===== src/rtl/seq_nonrestoring_divider_if.sv =====
`default_nettype none
// ============================================================================
//  Module   : seq_nonrestoring_divider_if
//  Purpose  : Request/response bundle between the control unit and the
//             sequential non-restoring divider.
//  Revision : 1.0 - initial release
// ============================================================================
interface seq_nonrestoring_divider_if #(
  parameter int WIDTH = 32
);
  logic             start;
  logic             signed_op;
  logic [WIDTH-1:0] dividend;
  logic [WIDTH-1:0] divisor;
  logic             busy;
  logic             done;
  logic [WIDTH-1:0] quotient;
  logic [WIDTH-1:0] remainder;
  logic             div_by_zero;
  logic             overflow;

  // Control unit side: issues requests, consumes results.
  modport master (
    output start, signed_op, dividend, divisor,
    input  busy, done, quotient, remainder, div_by_zero, overflow
  );

  // Divider side: accepts requests, produces results.
  modport slave (
    input  start, signed_op, dividend, divisor,
    output busy, done, quotient, remainder, div_by_zero, overflow
  );
endinterface
`default_nettype wire


===== src/rtl/seq_nonrestoring_divider.sv =====
`default_nettype none
// ============================================================================
//  Module   : seq_nonrestoring_divider
//  Purpose  : Multi-cycle signed/unsigned non-restoring integer divider,
//             one quotient bit per clock, with divide-by-zero and signed
//             overflow flags and a start/busy/done handshake.
//  Revision : 1.0 - initial release
// ============================================================================
module seq_nonrestoring_divider #(
  parameter int WIDTH = 32,
  parameter int CNT_W = 6
) (
  input  wire logic                   clock,
  input  wire logic                   clear,
  seq_nonrestoring_divider_if.slave   bus
);

  typedef enum logic [1:0] {
    IDLE = 2'd0,
    PREP = 2'd1,
    ITER = 2'd2,
    FIX  = 2'd3
  } state_t;

  localparam logic [WIDTH-1:0] MIN_VAL   = {1'b1, {(WIDTH-1){1'b0}}};
  localparam logic [WIDTH-1:0] ALL_ONES  = {WIDTH{1'b1}};
  localparam logic [CNT_W-1:0] LAST_STEP = CNT_W'(WIDTH - 1);

  state_t             state, state_next;

  // Operands latched at the accept edge so the inputs may change afterwards.
  logic [WIDTH-1:0]   dvd, dvs;
  logic               sop;

  // AQ holds the (WIDTH+1)-bit partial remainder A above the WIDTH-bit Q.
  logic [2*WIDTH:0]   aq;
  logic [WIDTH:0]     mag_m;
  logic               q_neg, r_neg;
  logic [CNT_W-1:0]   cnt;

  logic               done_r, dz_r, ov_r;
  logic [WIDTH-1:0]   quot_r, rem_r;

  logic [WIDTH-1:0]   dvd_mag, dvs_mag;
  logic [WIDTH:0]     a_sh, a_new, a_fix;
  logic [2*WIDTH:0]   aq_step;
  logic [WIDTH-1:0]   q_mag, quot_fix, rem_fix;
  logic               is_ovf;

  // Operand magnitudes; MIN maps to 2**(WIDTH-1), which is correct unsigned.
  assign dvd_mag = (sop && dvd[WIDTH-1]) ? -dvd : dvd;
  assign dvs_mag = (sop && dvs[WIDTH-1]) ? -dvs : dvs;

  // One non-restoring step. The add/subtract choice uses the sign of A
  // before the shift, so transient wrap of the shifted value cancels out.
  assign a_sh    = aq[2*WIDTH-1:WIDTH-1];
  assign a_new   = aq[2*WIDTH] ? (a_sh + mag_m) : (a_sh - mag_m);
  assign aq_step = {a_new, aq[WIDTH-2:0], ~a_new[WIDTH]};

  // Final remainder restore and sign correction.
  assign a_fix    = aq[2*WIDTH] ? (aq[2*WIDTH:WIDTH] + mag_m) : aq[2*WIDTH:WIDTH];
  assign q_mag    = aq[WIDTH-1:0];
  assign quot_fix = q_neg ? -q_mag : q_mag;
  assign rem_fix  = r_neg ? -a_fix[WIDTH-1:0] : a_fix[WIDTH-1:0];
  assign is_ovf   = sop && (dvd == MIN_VAL) && (dvs == ALL_ONES);

  assign bus.busy        = (state != IDLE);
  assign bus.done        = done_r;
  assign bus.quotient    = quot_r;
  assign bus.remainder   = rem_r;
  assign bus.div_by_zero = dz_r;
  assign bus.overflow    = ov_r;

  // State register.
  always_ff @(posedge clock) begin
    if (clear) state <= IDLE;
    else       state <= state_next;
  end

  // Next-state logic.
  always_comb begin
    state_next = state;
    case (state)
      IDLE:    if (bus.start) state_next = PREP;
      PREP:    state_next = (dvs == '0) ? IDLE : ITER;
      ITER:    if (cnt == LAST_STEP) state_next = FIX;
      FIX:     state_next = IDLE;
      default: state_next = IDLE;
    endcase
  end

  // Datapath: operand capture, iteration and result registers.
  always_ff @(posedge clock) begin
    if (clear) begin
      dvd    <= '0;
      dvs    <= '0;
      sop    <= 1'b0;
      aq     <= '0;
      mag_m  <= '0;
      q_neg  <= 1'b0;
      r_neg  <= 1'b0;
      cnt    <= '0;
      done_r <= 1'b0;
      dz_r   <= 1'b0;
      ov_r   <= 1'b0;
      quot_r <= '0;
      rem_r  <= '0;
    end else begin
      done_r <= 1'b0;
      case (state)
        IDLE: begin
          if (bus.start) begin
            dvd <= bus.dividend;
            dvs <= bus.divisor;
            sop <= bus.signed_op;
          end
        end
        PREP: begin
          if (dvs == '0) begin
            quot_r <= ALL_ONES;
            rem_r  <= dvd;
            dz_r   <= 1'b1;
            ov_r   <= 1'b0;
            done_r <= 1'b1;
          end else begin
            aq    <= {{(WIDTH+1){1'b0}}, dvd_mag};
            mag_m <= {1'b0, dvs_mag};
            q_neg <= sop & (dvd[WIDTH-1] ^ dvs[WIDTH-1]);
            r_neg <= sop & dvd[WIDTH-1];
            cnt   <= '0;
          end
        end
        ITER: begin
          aq  <= aq_step;
          cnt <= cnt + CNT_W'(1);
        end
        FIX: begin
          quot_r <= is_ovf ? MIN_VAL : quot_fix;
          rem_r  <= is_ovf ? '0 : rem_fix;
          ov_r   <= is_ovf;
          dz_r   <= 1'b0;
          done_r <= 1'b1;
        end
        default: ;
      endcase
    end
  end

endmodule
`default_nettype wire


===== src/flat_wrapper.sv =====
// flat-port wrapper written by rule: the top's interface ports become plain ports
module seq_nonrestoring_divider_flat 
#(
  parameter int WIDTH = 32,
  parameter int CNT_W = 6
)
  (clock, clear, bus_start, bus_signed_op, bus_dividend, bus_divisor, bus_busy, bus_done, bus_quotient, bus_remainder, bus_div_by_zero, bus_overflow);
  seq_nonrestoring_divider_if #(.WIDTH(WIDTH)) bus_i ();
  input  wire logic clock;
  input  wire logic clear;
  input wire logic [$bits(bus_i.start)-1:0] bus_start;
  input wire logic [$bits(bus_i.signed_op)-1:0] bus_signed_op;
  input wire logic [$bits(bus_i.dividend)-1:0] bus_dividend;
  input wire logic [$bits(bus_i.divisor)-1:0] bus_divisor;
  output wire logic [$bits(bus_i.busy)-1:0] bus_busy;
  output wire logic [$bits(bus_i.done)-1:0] bus_done;
  output wire logic [$bits(bus_i.quotient)-1:0] bus_quotient;
  output wire logic [$bits(bus_i.remainder)-1:0] bus_remainder;
  output wire logic [$bits(bus_i.div_by_zero)-1:0] bus_div_by_zero;
  output wire logic [$bits(bus_i.overflow)-1:0] bus_overflow;
  assign bus_i.start = bus_start;
  assign bus_i.signed_op = bus_signed_op;
  assign bus_i.dividend = bus_dividend;
  assign bus_i.divisor = bus_divisor;
  assign bus_busy = bus_i.busy;
  assign bus_done = bus_i.done;
  assign bus_quotient = bus_i.quotient;
  assign bus_remainder = bus_i.remainder;
  assign bus_div_by_zero = bus_i.div_by_zero;
  assign bus_overflow = bus_i.overflow;
  seq_nonrestoring_divider #(.WIDTH(WIDTH), .CNT_W(CNT_W)) u_core (.clock(clock), .clear(clear), .bus(bus_i));
endmodule

===== config.mk =====
export PLATFORM = asap7
export DESIGN_NAME = seq_nonrestoring_divider_flat
export DESIGN_NICKNAME = d
export VERILOG_FILES = /design/src/rtl/seq_nonrestoring_divider_if.sv /design/src/rtl/seq_nonrestoring_divider.sv /design/src/flat_wrapper.sv
export SDC_FILE = /design/constraint.sdc
export NUM_CORES = 1
export LEC_CHECK = 0
export BUFFER_PORTS_ARGS = -buffer_cell BUFx2_ASAP7_75t_R
export CAP_MARGIN = 10
export CORE_ASPECT_RATIO = 0.75
export CORE_MARGIN = 1
export CORE_UTILIZATION = 50
export CORNER = BC
export DETAILED_ROUTE_END_ITERATION = 7
export GPL_ROUTABILITY_DRIVEN = 0
export GPL_TIMING_DRIVEN = 0
export PLACE_DENSITY_LB_ADDON = 0.1
export SETUP_SLACK_MARGIN = 5.0
export SLEW_MARGIN = 20
export SYNTH_ARGS = -nofsm -noshare
export SYNTH_HDL_FRONTEND = slang
export SYNTH_SLANG_ARGS = --single-unit

===== constraint.sdc =====
# times in ps, capacitances in fF
create_clock -name clock -period 490 [get_ports clock]
set_input_delay 73.5 -clock clock [delete_from_list [all_inputs] [get_ports clock]]
set_output_delay 73.5 -clock clock [all_outputs]
set_load 10 [all_outputs]

### Word-level counts from Yosys, hierarchy flattened

Cells that the tools add are included.

| storage, ports and cells | value |
|---|---|
| bits in registers | 239 |

| operators by class | value |
|---|---|
| reductions and logical operators | 14 |
| multiplexer cells | 26 |
| bitwise operators | 5 |
| add/subtract/negate cells | 8 |
| eq/ne operators | 10 |

Operators by type and width:

| cell | count |
|---|---|
| 32-bit 2-to-1 mux | 9 |
| 65-bit one-hot mux with 2 select lines | 1 |
| 32-bit negation | 4 |
| 32-bit one-hot mux with 2 select lines | 2 |
| 65-bit 2-to-1 mux | 1 |
| 32-bit equality test (second input constant) | 2 |
| 33-bit by 32-bit adder with 33-bit output | 1 |
| 33-bit 2-to-1 mux | 1 |
| 33-bit by 32-bit subtractor with 33-bit output | 1 |
| 32-bit adder | 1 |
| 32-bit logical NOT | 1 |
| 6-bit one-hot mux with 2 select lines | 1 |
| 2-bit AND reduction | 5 |
| 2-bit one-hot mux with 4 select lines | 1 |
| 6-bit by 1-bit adder with 6-bit output (second input constant) | 1 |
| 6-bit by 5-bit equality test with 1-bit output (second input constant) | 1 |
| 2-bit 2-to-1 mux | 3 |
| 6-bit 2-to-1 mux | 1 |
| 1-bit one-hot mux with 2 select lines | 3 |
| 2-bit nonzero test | 3 |
| 2-bit equality test (second input constant) | 2 |
| 1-bit logical AND | 4 |
| 2-bit by 1-bit != test with 1-bit output (second input constant) | 2 |
| 2-bit != test (second input constant) | 2 |
| other kinds (6) | 10 |

### Longest topological paths before layout

Gate-level depths: netlist of run 1.

| depth | value |
|---|---|
| word-level depth | 6 |
| mapped depth | 17 |
| depth with buffers taken out | 14 |

### Worst setup path after synthesis of run 1

No wires, ideal clock.

| timing | value |
|---|---|
| kind | register to register |
| start point | reg u_core.mag_m[0] |
| end point | reg u_core.rem_r[31] (netlist: u_core.bus.remainder[31]) |
| buffers on the path | 2 |
| stages on the path, launching flop included | 17 |
| setup time | 10.1 ps |
| arrival | 422.6 ps |
| period minus slack after synthesis | 432.7 ps |
| setup slack | 57.3 ps |
| cells stage by stage | DFFHQNx1 > BUFx2 > BUFx2 > NOR2x1 > FAx1 > XOR2x2 > AND2x2 > XNOR2x2 > AOI211x1 > AND4x1 > OA221x2 > AND5x1 > AND5x2 > AO31x2 > XNOR2x2 > AO221x1 > OA211x2 |

| between the ends | value |
|---|---|
| cells in the longest elaborated chain, start to end | 6 |

Ends and longest elaborated chain:

| element | RTL line | RTL |
|---|---|---|
| start, declared | seq_nonrestoring_divider.sv:37 | `logic [WIDTH:0] mag_m;` |
| start signal, assigned | seq_nonrestoring_divider.sv:127 | `mag_m <= {1'b0, dvs_mag};` |
| 32-bit adder (*) | seq_nonrestoring_divider.sv:61 | `assign a_fix = aq[2*WIDTH] ? (aq[2*WIDTH:WIDTH] + mag_m) : aq[2*WIDTH:WIDTH];` |
| 32-bit 2-to-1 mux (*) | seq_nonrestoring_divider.sv:61 |  |
| 32-bit negation | seq_nonrestoring_divider.sv:64 | `assign rem_fix = r_neg ? -a_fix[WIDTH-1:0] : a_fix[WIDTH-1:0];` |
| 32-bit 2-to-1 mux (*) | seq_nonrestoring_divider.sv:64 |  |
| 32-bit 2-to-1 mux (*) | seq_nonrestoring_divider.sv:139 | `rem_r <= is_ovf ? '0 : rem_fix;` |
| 32-bit one-hot mux with 2 select lines (*) | seq_nonrestoring_divider.sv:110 | `case (state)` |
| end signal, assigned | seq_nonrestoring_divider.sv:121 | `rem_r <= dvd;` |
| end signal, assigned | seq_nonrestoring_divider.sv:139 |  |
| end, declared | seq_nonrestoring_divider.sv:42 | `logic [WIDTH-1:0] quot_r, rem_r;` |

Mark *: on every way between the ends. The rest lies on a longest branch, timed or not.
A chain may end at the register's enable or synchronous reset.

### Worst setup path in the final report of run 1

Ends and elaborated chain as after synthesis.

==> flow_summary_export.csv, run 1 <==
group,metric,value,unit
status,outcome,"complete, no violations",
yosys,syn_nets,2567,
sta,rsz0062_at_grt,"false",
floorplanning,num_rows,79,
critical_path,reg2reg_to,"u_core.bus.remainder[31]$_SDFFE_PP0P_",
power_and_ir_drop,max-vdd-ir-drop,3310,uV
yosys,synth_top_cell_area_share,22.5,%
yosys,ys_types,51,
floorplanning,die-height,23.6,um
power_and_ir_drop,p_per_area,9020,nW/um^2
critical_path,critPathLaunchType,"flip-flop",
clock_tree,cts_root_buffer,"BUFx8",
sta,worstMarginPinSlew,69.7,ps
sta,finalSetupTns,0,ps
yosys,synth_top_area_cell,"DFFHQNx1",
drt,vias,25900,
yosys,yosys_warnings,1,
critical_path,endpoint,"u_core.bus.remainder[31]$_SDFFE_PP0P_",
critical_path,worst-endpoint-arrival,527,ps
clock_tree,holdBufCountCts,0,
global_route,grt_overflow,0,
sta,maxSlewHeadroom,78.2,%
critical_path,r2r_slack,23,ps
global_route,grt_usage,15.1,%
final_layout,stdcell_area,332,um^2
drt,wl_per_cell,3.30,um
clock_tree,clock-sinks,239,
yosys,synthXorXnorAreaFrac,13.0,%
drt,totalWireLength,9.40,mm
critical_path,r2r_cells,16,
critical_path,worstSetupEndpointType,"flip-flop",
critical_path,worstPathCellList,"BUFx2, BUFx2, NOR2x1, FAx1, XOR2x2, AND2x2, XNOR2x2, AOI211x1, AND4x1, OA221x2, AND5x1, AND5x2, AO31x2, XNOR2x2, AO221x1, OA211x2",
global_route,grt_first_pass_wirelength,13.4,mm
clock_tree,htree_levels,1,
final_layout,fillers,3270,
floorplanning,start_util,50.6,%
global_route,grt_pass1_vias,22000,
critical_path,slowest_delay,43,ps
drt,m2_length,3.86,mm
yosys,synth.avg_cell_area,0.124,um^2
critical_path,slowest_stage,"AND5x1",
final_layout,drive_above_1_share,46.1,%
clock_tree,cts_setup_buffers,0,
yosys,synth_simple_gate_area_share,26.3,%
yosys,yosys_most_used_dff,"DFFHQNx1",
drt,m4_length,1.31,mm
clock_tree,numCtsBuffers,15,
sta,finalClockSkew,8.35,ps
sta,period_needed,467,ps
place,dp.final_hpwl,7.59,mm
drt,drt_iter0_markers,785,
critical_path,rr_startpoint,"u_core.mag_m[0]$_SDFFE_PP0P_",
yosys,synthCells,2497,
sta,hold_ws,23.7,ps
job,maxCapViolations,0,
floorplanning,die-area,725,um^2
clock_tree,cts_tree,"built",
global_route,grt_max_degree,26,
drt,first_pass_iters,4,
critical_path,crit_family,"simple AND/OR/NAND/NOR gates",
sta,setup_violations,0,
yosys,synthTopCellsByCount,"DFFHQNx1 (239), NAND2x1 (180), BUFx2 (178)",
yosys,ys_seq_area_share,22.5,%
hold_path,hold_path_class,"in -> reg",
final_layout,syn_to_final_growth,6.91,%
yosys,synth_comb_area_leader,"compound AO/OA/AOI/OAI gates",
floorplanning,die_w,30.8,um
final_layout,insertedDiodeCount,0,
critical_path,cp-startpoint,"u_core.mag_m[0]$_SDFFE_PP0P_",
yosys,synth-seq-cells,239,
place,dpl-instance-area,326,um^2
drt,vias_per_cell,9.10,
clock_tree,clk_pin_slew,18,ps
sta,fmax,2.14,GHz
drt,drc,0,
yosys,synthAdderAreaFrac,1.32,%
yosys,synth_compound_area_share,28.9,%
clock_tree,ctsLongestPathBuffers,3,
drt,ant_nets,0,
critical_path,path_buf_inv,2,
floorplanning,io_pins,136,
yosys,synth_area_leaders,"DFFHQNx1 (22%), XNOR2x2 (9.1%), OA211x2 (5.5%)",
power_and_ir_drop,power.total,2.99,mW
drt,m3_length,4.07,mm
critical_path,path_depth,16,
place,io_buffers,134,
yosys,synth_most_common_cell,"DFFHQNx1",
critical_path,required,550,ps
power_and_ir_drop,p_leak,235,nW
sta,final_hold_viol_count,0,
sta,slew_viol_final,0,
sta,period_share,95.2,%
clock_tree,cts_resized,0,
critical_path,critPathKind,"reg -> reg",
critical_path,crit_fanout,10,
final_layout,final_nets,2718,
yosys,synthArstFlopShare,0,%
clock_tree,clk_latency,68,ps
yosys,netlist_area,310,um^2
floorplanning,core_area,613,um^2
==> worst min path at each step <==
stage                                        start                             endpoint  slack, ps  cells after the start
4_1_cts                            bus_dividend[4]           u_core.dvd[4]$_SDFFE_PP0P_         21                      2
6_report                            bus_divisor[9]           u_core.dvs[9]$_SDFFE_PP0P_         24                      2
5_1_grt                            bus_divisor[12]          u_core.dvs[12]$_SDFFE_PP0P_         20                      2
3_5_place_dp   u_core.bus.div_by_zero$_SDFFE_PP0P_  u_core.bus.div_by_zero$_SDFFE_PP0P_         41                      1
3_3_place_gp   u_core.bus.div_by_zero$_SDFFE_PP0P_  u_core.bus.div_by_zero$_SDFFE_PP0P_         41                      1
2_1_floorplan  u_core.bus.div_by_zero$_SDFFE_PP0P_  u_core.bus.div_by_zero$_SDFFE_PP0P_         39                      1
==> logic make-up (layout without fill, tap and decap cells) <==
family | count (synthesis) | after routing
and+or+nand+nor | 853 | 853
buffers and inverters | 392 | 550
DFF | 239 | 239
xor gates and xnor gates | 252 | 252
AOI/OAI and AO/OA | 731 | 731
adders and majority gates | 30 | 30
==> cell usage in the layout (no fill, tap or decap), drive strengths merged, types with 28 or more instances in the layout <==
master  netlist  routed
AO21        160     160
NAND2       182     182
OR4          51      51
OAI21        49      49
AO32         31      31
OA211       147     147
AND3         86      86
BUF         211     364
MAJ          28      28
OR2          81      81
OA21         83      83
AO221        76      76
AOI21        54      54
AND4         62      62
XNOR2       177     177
XOR2         75      75
NOR2         88      88
AND2        145     145
AND5         31      31
OR3          89      89
DFFHQN      239     239
INV         181     185
==> power by group <==
group	switching, mW	internal [mW]	total, mW
registers	0.0781	0.820	0.898
logic	0.756	0.738	1.49
clock network	0.299	0.298	0.597
total	1.13	1.86	2.99
==> state kept, by name, summed over array words and instances (netlist names), 2 cells and up <==
register,count
u_core.mag_m,32
u_core.bus.quotient,32
u_core.dvs,32
u_core.state,2
u_core.bus.remainder,32
u_core.cnt,6
u_core.dvd,32
u_core.aq,65
==> per-layer routing <==
| layer | vias up | global-route usage [%] | part of all wire [%] |
|---|---|---|---|
| M7 | - | 0 | 0 |
| M6 | 0 | 0 | 0.074 |
| M5 | 6 | 1.61 | 1.6 |
| M4 | 169 | 5.32 | 14 |
| M3 | 2021 | 27.1 | 43 |
| M2 | 14500 | 39.9 | 41 |
| M1 | 9244 | - | - |
==> layout make-up <==
class                   instances  area [um^2]  area share (%)
multi-input cells            1866          216            65.0
inverters                     181         8.24            2.48
well taps                     198         5.77            1.74
flip-flops and latches        239         69.7            21.0
repair buffers                134         9.77            2.95
clock inverters                 5        0.802           0.242
plain buffers                 211         16.6            5.01
clock buffers                  19         5.07            1.53
==> stage by stage <==
step | setup WS [ps] | cells | util (%)
2_1_floorplan | 57.3 | 2497 | -
3_3_place_gp | 31.6 | 2829 | 53.2
6_report | 23.4 | 2853 | 54.1
5_1_grt | 15.2 | 2853 | 54.1
3_5_place_dp | 29.6 | 2829 | 53.2
4_1_cts | 29.7 | 2853 | 54.1
No activity file was read; power rests on OpenSTA's default activity.
==> run 2, diff against run 1 <==
CTS_CLUSTER_DIAMETER = 40   (was default)
GPL_TIMING_DRIVEN = default   (was 0)
==> run 2 against run 1 <==
Net effect: cell count is 5.5% lower; sequential power is 5.7% higher; via count is 6.7% lower; total power is 0.80% lower; count of clock-buffer cells in the layout is 2 higher; critical path depth is 4 lower; routed wire length is 14% lower; largest power group unchanged.
==> flow_summary_export.csv, run 2 (same netlist as run 1, synthesis figures left out) <==
group,metric,value,unit
clock_tree,ctsLongestPathBuffers,3,
clock_tree,cts_setup_buffers,0,
clock_tree,cts_resized,0,
drt,drt_iter0_markers,709,
clock_tree,clk_pin_slew,15,ps
final_layout,drive_above_1_share,42.8,%
clock_tree,numCtsBuffers,15,
job,maxCapViolations,0,
critical_path,crit_fanout,42,
hold_path,hold_path_class,"in -> reg",
place,io_buffers,135,
critical_path,slowest_stage,"DFFHQNx1",
final_layout,final_common_cell,"DFFHQNx1",
drt,wl_per_cell,3.02,um
clock_tree,htree_levels,1,
drt,totalWireLength,8.13,mm
floorplanning,die-height,23.6,um
sta,final_hold_viol_count,0,
status,outcome,"complete, no violations",
sta,finalClockSkew,9.31,ps
critical_path,crit_top_cell,"AND5x2",
final_layout,fillers,3205,
sta,fmax,2.16,GHz
floorplanning,die-area,725,um^2
critical_path,required,545,ps
power_and_ir_drop,power.total,2.97,mW
sta,finalSetupTns,0,ps
drt,ant_nets,0,
power_and_ir_drop,max-vdd-ir-drop,4570,uV
critical_path,slowest_delay,55,ps
final_layout,regMostFlops,"u_core.aq",
power_and_ir_drop,p_per_area,9250,nW/um^2
critical_path,critPathKind,"reg -> reg",
sta,period_share,94.3,%
final_layout,syn_to_final_growth,3.38,%
final_layout,final_cell_mix,"DFFHQNx1 (238), NAND2x1 (180), XNOR2x2 (176)",
critical_path,worstSetupEndpointType,"flip-flop",
critical_path,path_buf_inv,1,
clock_tree,clock-sinks,239,
clock_tree,cts_tree,"built",
sta,setup_violations,0,
clock_tree,clk_latency,69,ps
final_layout,largest_reg_flops,65,
drt,vias_per_cell,8.99,
final_layout,final_nets,2558,
critical_path,critPathLaunchType,"flip-flop",
drt,vias,24200,
floorplanning,num_rows,79,
global_route,grt_first_pass_wirelength,12.0,mm
final_layout,insertedDiodeCount,0,
floorplanning,io_pins,136,
sta,maxSlewHeadroom,36.7,%
sta,slew_viol_final,0,
global_route,grt_overflow,0,
floorplanning,die_w,30.8,um
place,dp.final_hpwl,6.29,mm
critical_path,crit_family,"simple AND/OR/NAND/NOR gates",
critical_path,worstPathCellList,"AND5x2, AND4x2, AND5x2, AND4x2, AND4x1, AND5x2, AOI21x1, OR2x2, NAND2x2, BUFx6f, AO32x1, AND2x2",
sta,period_needed,462,ps
power_and_ir_drop,p_leak,224,nW
drt,first_pass_iters,4,
floorplanning,start_util,50.6,%
global_route,grt_max_degree,84,
floorplanning,core_area,613,um^2
critical_path,worst-endpoint-arrival,517,ps
sta,worstMarginPinSlew,203,ps
global_route,grt_usage,13.0,%
clock_tree,cts_root_buffer,"BUFx8",
drt,drc,0,
clock_tree,holdBufCountCts,0,
global_route,grt_pass1_vias,20400,
sta,rsz0062_at_grt,"false",
-- run 2: through the flow --
stage,cells,area [um^2],hold slack [ps],utilization (%),setup WS [ps]
2_1_floorplan,2497,310,39.3,-,57.3
3_3_place_gp,2669,314,41.4,51.2,40.4
3_5_place_dp,2669,314,42.1,51.2,38.0
4_1_cts,2695,321,17.3,52.3,35.1
5_1_grt,2695,321,18.7,52.3,20.8
6_report,2695,321,23.2,52.3,27.9
-- run 2: layer usage --
metal	share of wire (%)	track usage, %	vias to the layer above	wire (um)
M1	-	-	8927	-
M2	44	35.8	13600	3560
M3	45	23.9	1580	3630
M4	9.9	2.60	139	807
M5	1.6	1.42	0	129
M6	0	0	0	0
M7	0	0	-	0
-- run 2: final timing paths --
| path | cells after the start | slack, ps | endpoint | startpoint |
|---|---|---|---|---|
| worst max-delay path | 12 | 28 | u_core.aq[50]$_SDFFE_PP0P_ | u_core.dvs[3]$_SDFFE_PP0P_ |
| worst min-delay path | 2 | 23 | u_core.dvs[16]$_SDFFE_PP0P_ | bus_divisor[16] |
| worst min register to register | 1 | 42 | u_core.bus.div_by_zero$_SDFFE_PP0P_ | u_core.bus.div_by_zero$_SDFFE_PP0P_ |
| worst max register to register | 12 | 28 | u_core.aq[50]$_SDFFE_PP0P_ | u_core.dvs[3]$_SDFFE_PP0P_ |
-- run 2: cell type report --
| class | instances | area [um^2] | share of cell area (%) |
|---|---|---|---|
| multi-input cells | 1866 | 216 | 67.3 |
| repair buffers | 185 | 14.6 | 4.56 |
| well taps | 198 | 5.77 | 1.80 |
| flip-flops and latches | 239 | 69.7 | 21.7 |
| inverters | 181 | 8.24 | 2.57 |
| clock inverters | 5 | 1.01 | 0.314 |
| clock buffers | 21 | 5.66 | 1.76 |
-- run 2: power breakdown --
part | leakage, nW | total (mW) | internal [mW] | switching, mW
combinational | 179 | 1.39 | 0.719 | 0.667
clock | 6.09 | 0.631 | 0.335 | 0.296
sequential | 39.0 | 0.949 | 0.822 | 0.128
==> run 3, diff against run 2 <==
SLEW_MARGIN = 10   (was 20)
clock period = 440 ps   (was 490 ps; I/O delays follow)
==> run 3 against run 2 <==
Net effect: utilization rose by 0.98 points; first-iteration DRC count fell by 14%; final area rose by 1.9%; clock power rose by 11%; global-route usage rose by 0.45 points; highest routed layer is now M6; die area did not move; worst setup slack got worse by 12 ps; sequential share of layout area fell by 0.40 points; critical path type unchanged; via count rose by 1.5%; fmax rose by 9.0%; sequential power rose by 9.6%; combinational power rose by 15%.
==> flow_summary_export.csv, run 3 (same netlist as run 1, synthesis figures left out) <==
group,metric,value,unit
status,outcome,"complete, no violations",
drt,ant_nets,0,
critical_path,r2r_slack,16,ps
drt,first_pass_iters,4,
drt,totalWireLength,8.43,mm
sta,fmax,2.36,GHz
critical_path,required,501,ps
power_and_ir_drop,p_per_area,10200,nW/um^2
final_layout,final_common_cell,"DFFHQNx1",
clock_tree,ctsLongestPathBuffers,3,
final_layout,final_cell_mix,"DFFHQNx1 (238), NAND2x1 (180), XNOR2x2 (176)",
drt,m3_length,3.76,mm
floorplanning,die_w,30.8,um
critical_path,critPathKind,"reg -> reg",
final_layout,largest_reg_flops,65,
power_and_ir_drop,power_switching,1.25,mW
power_and_ir_drop,power.total,3.34,mW
floorplanning,start_util,50.6,%
power_and_ir_drop,internal-power,2.09,mW
place,dp.final_hpwl,6.56,mm
clock_tree,numCtsBuffers,15,
sta,maxSlewHeadroom,36.2,%
critical_path,worst-endpoint-arrival,485,ps
critical_path,rr_startpoint,"u_core.dvd[4]$_SDFFE_PP0P_",
critical_path,critPathLaunchType,"flip-flop",
critical_path,crit_fanout,23,
drt,m4_length,927,um
final_layout,fillers,3201,
floorplanning,die-area,725,um^2
place,io_buffers,135,
clock_tree,clk_latency,70,ps
final_layout,stdcell_area,327,um^2
power_and_ir_drop,max-vdd-ir-drop,3380,uV
clock_tree,cts_resized,0,
critical_path,r2r_cells,12,
drt,m2_length,3.60,mm
hold_path,hold_depth,2,
final_layout,fin_util,53.3,%
global_route,grt_max_degree,78,
clock_tree,clock-sinks,239,
final_layout,layoutNonFillerInstCount,2756,
drt,drt_iter0_markers,613,
global_route,grt_pass1_vias,21000,
power_and_ir_drop,swShare,37.4,%
final_layout,insertedDiodeCount,0,
sta,final_hold_viol_count,0,
sta,setup_violations,0,
clock_tree,htree_levels,1,
clock_tree,cts_tree,"built",
hold_path,hp-start,"clear",
floorplanning,die-height,23.6,um
final_layout,final_nets,2619,
job,maxCapViolations,0,
global_route,grt_overflow,0,
sta,slew_viol_final,0,
drt,vias_per_cell,8.92,
final_layout,regMostFlops,"u_core.aq",
sta,finalClockSkew,9.02,ps
floorplanning,core_area,613,um^2
place,dp_cells,2730,
sta,period_share,96.4,%
critical_path,cp-startpoint,"u_core.dvd[4]$_SDFFE_PP0P_",
final_layout,drive_above_1_share,44.1,%
floorplanning,num_rows,79,
critical_path,worstSetupEndpointType,"flip-flop",
clock_tree,cts_root_buffer,"BUFx8",
floorplanning,io_pins,136,
power_and_ir_drop,pwr-share-clk,21.0,%
sta,period_needed,424,ps
sta,rsz0062_at_grt,"false",
drt,drc,0,
hold_path,hold_path_class,"in -> reg",
sta,finalSetupTns,0,ps
global_route,grt_first_pass_wirelength,12.3,mm
place,dpl-instance-area,320,um^2
power_and_ir_drop,power_frac_seq,31.1,%
power_and_ir_drop,combPwrFrac,47.9,%
critical_path,reg2reg_to,"u_core.bus.quotient[6]$_SDFFE_PP0P_",
final_layout,syn_to_final_growth,5.32,%
drt,wl_per_cell,3.06,um
sta,worstMarginPinSlew,204,ps
clock_tree,holdBufCountCts,0,
clock_tree,cts_setup_buffers,0,
global_route,grt_usage,13.5,%
hold_path,whs_endpoint,"u_core.cnt[1]$_SDFFE_PP0P_",
drt,vias,24600,
clock_tree,clk_pin_slew,15,ps
power_and_ir_drop,p_leak,232,nW
-- run 3: per-stage QoR --
stage | hold slack (ps) | setup slack, ps
detailed placement | 41.6 | 26.7
global placement | 40.5 | 29.4
floorplan | 39.3 | 7.34
CTS | 9.99 | 24.7
finish | 14.5 | 16.0
global route | 11.6 | 10.0
-- run 3: power by group through the flow --
stage	Clock [mW]	Combinational (mW)	Sequential, mW
final	0.700	1.60	1.04
after floorplan	0	1.45	1.01
after detailed placement	0	1.58	1.06
after global routing	0.725	1.65	1.04
after global placement	0	1.58	1.06
after CTS	0.701	1.59	1.04
-- run 3: layer usage --
layer | GRT usage (%) | part of all wire [%] | vias to the layer above
M3 | 24.7 | 45 | 1701
M5 | 1.62 | 1.8 | 2
M2 | 36.7 | 43 | 13700
M4 | 2.99 | 11 | 167
M6 | 0 | 0.024 | 0
M1 | - | - | 9049
M7 | 0 | 0 | -
-- run 3: cell type report --
type	instances	area (um^2)	area share, %
Multi-Input combinational cell	1866	216	66.0
Timing Repair Buffer	246	20.4	6.24
Clock buffer	19	5.19	1.59
Sequential cell	239	69.7	21.3
Inverter	181	8.24	2.52
Clock inverter	7	1.74	0.531
Tap cell	198	5.77	1.77
-- run 3: worst max-delay path, cell delays in order, from the launching register on --
cell	delay, ps
DFFHQNx1	51
AND5x2	35
AND5x2	34
AND5x2	35
AND3x1	22
AND4x1	25
AND4x1	29
NAND2x1	14
OR4x1	43
OR3x2	40
NAND2x2	32
AO221x2	32
INVx2	5
-- run 3: how the worst max path moves through the flow --
stage | end | depth (start not counted) | slack, ps
final | u_core.bus.quotient[6]$_SDFFE_PP0P_ | 12 | 16
after global routing | u_core.aq[64]$_SDFFE_PP0P_ | 13 | 10
after CTS | u_core.bus.remainder[22]$_SDFFE_PP0P_ | 14 | 25
after detailed placement | u_core.aq[0]$_SDFFE_PP0P_ | 12 | 27
after global placement | u_core.aq[0]$_SDFFE_PP0P_ | 13 | 29
after floorplan | u_core.bus.remainder[31]$_SDFFE_PP0P_ | 16 | 7
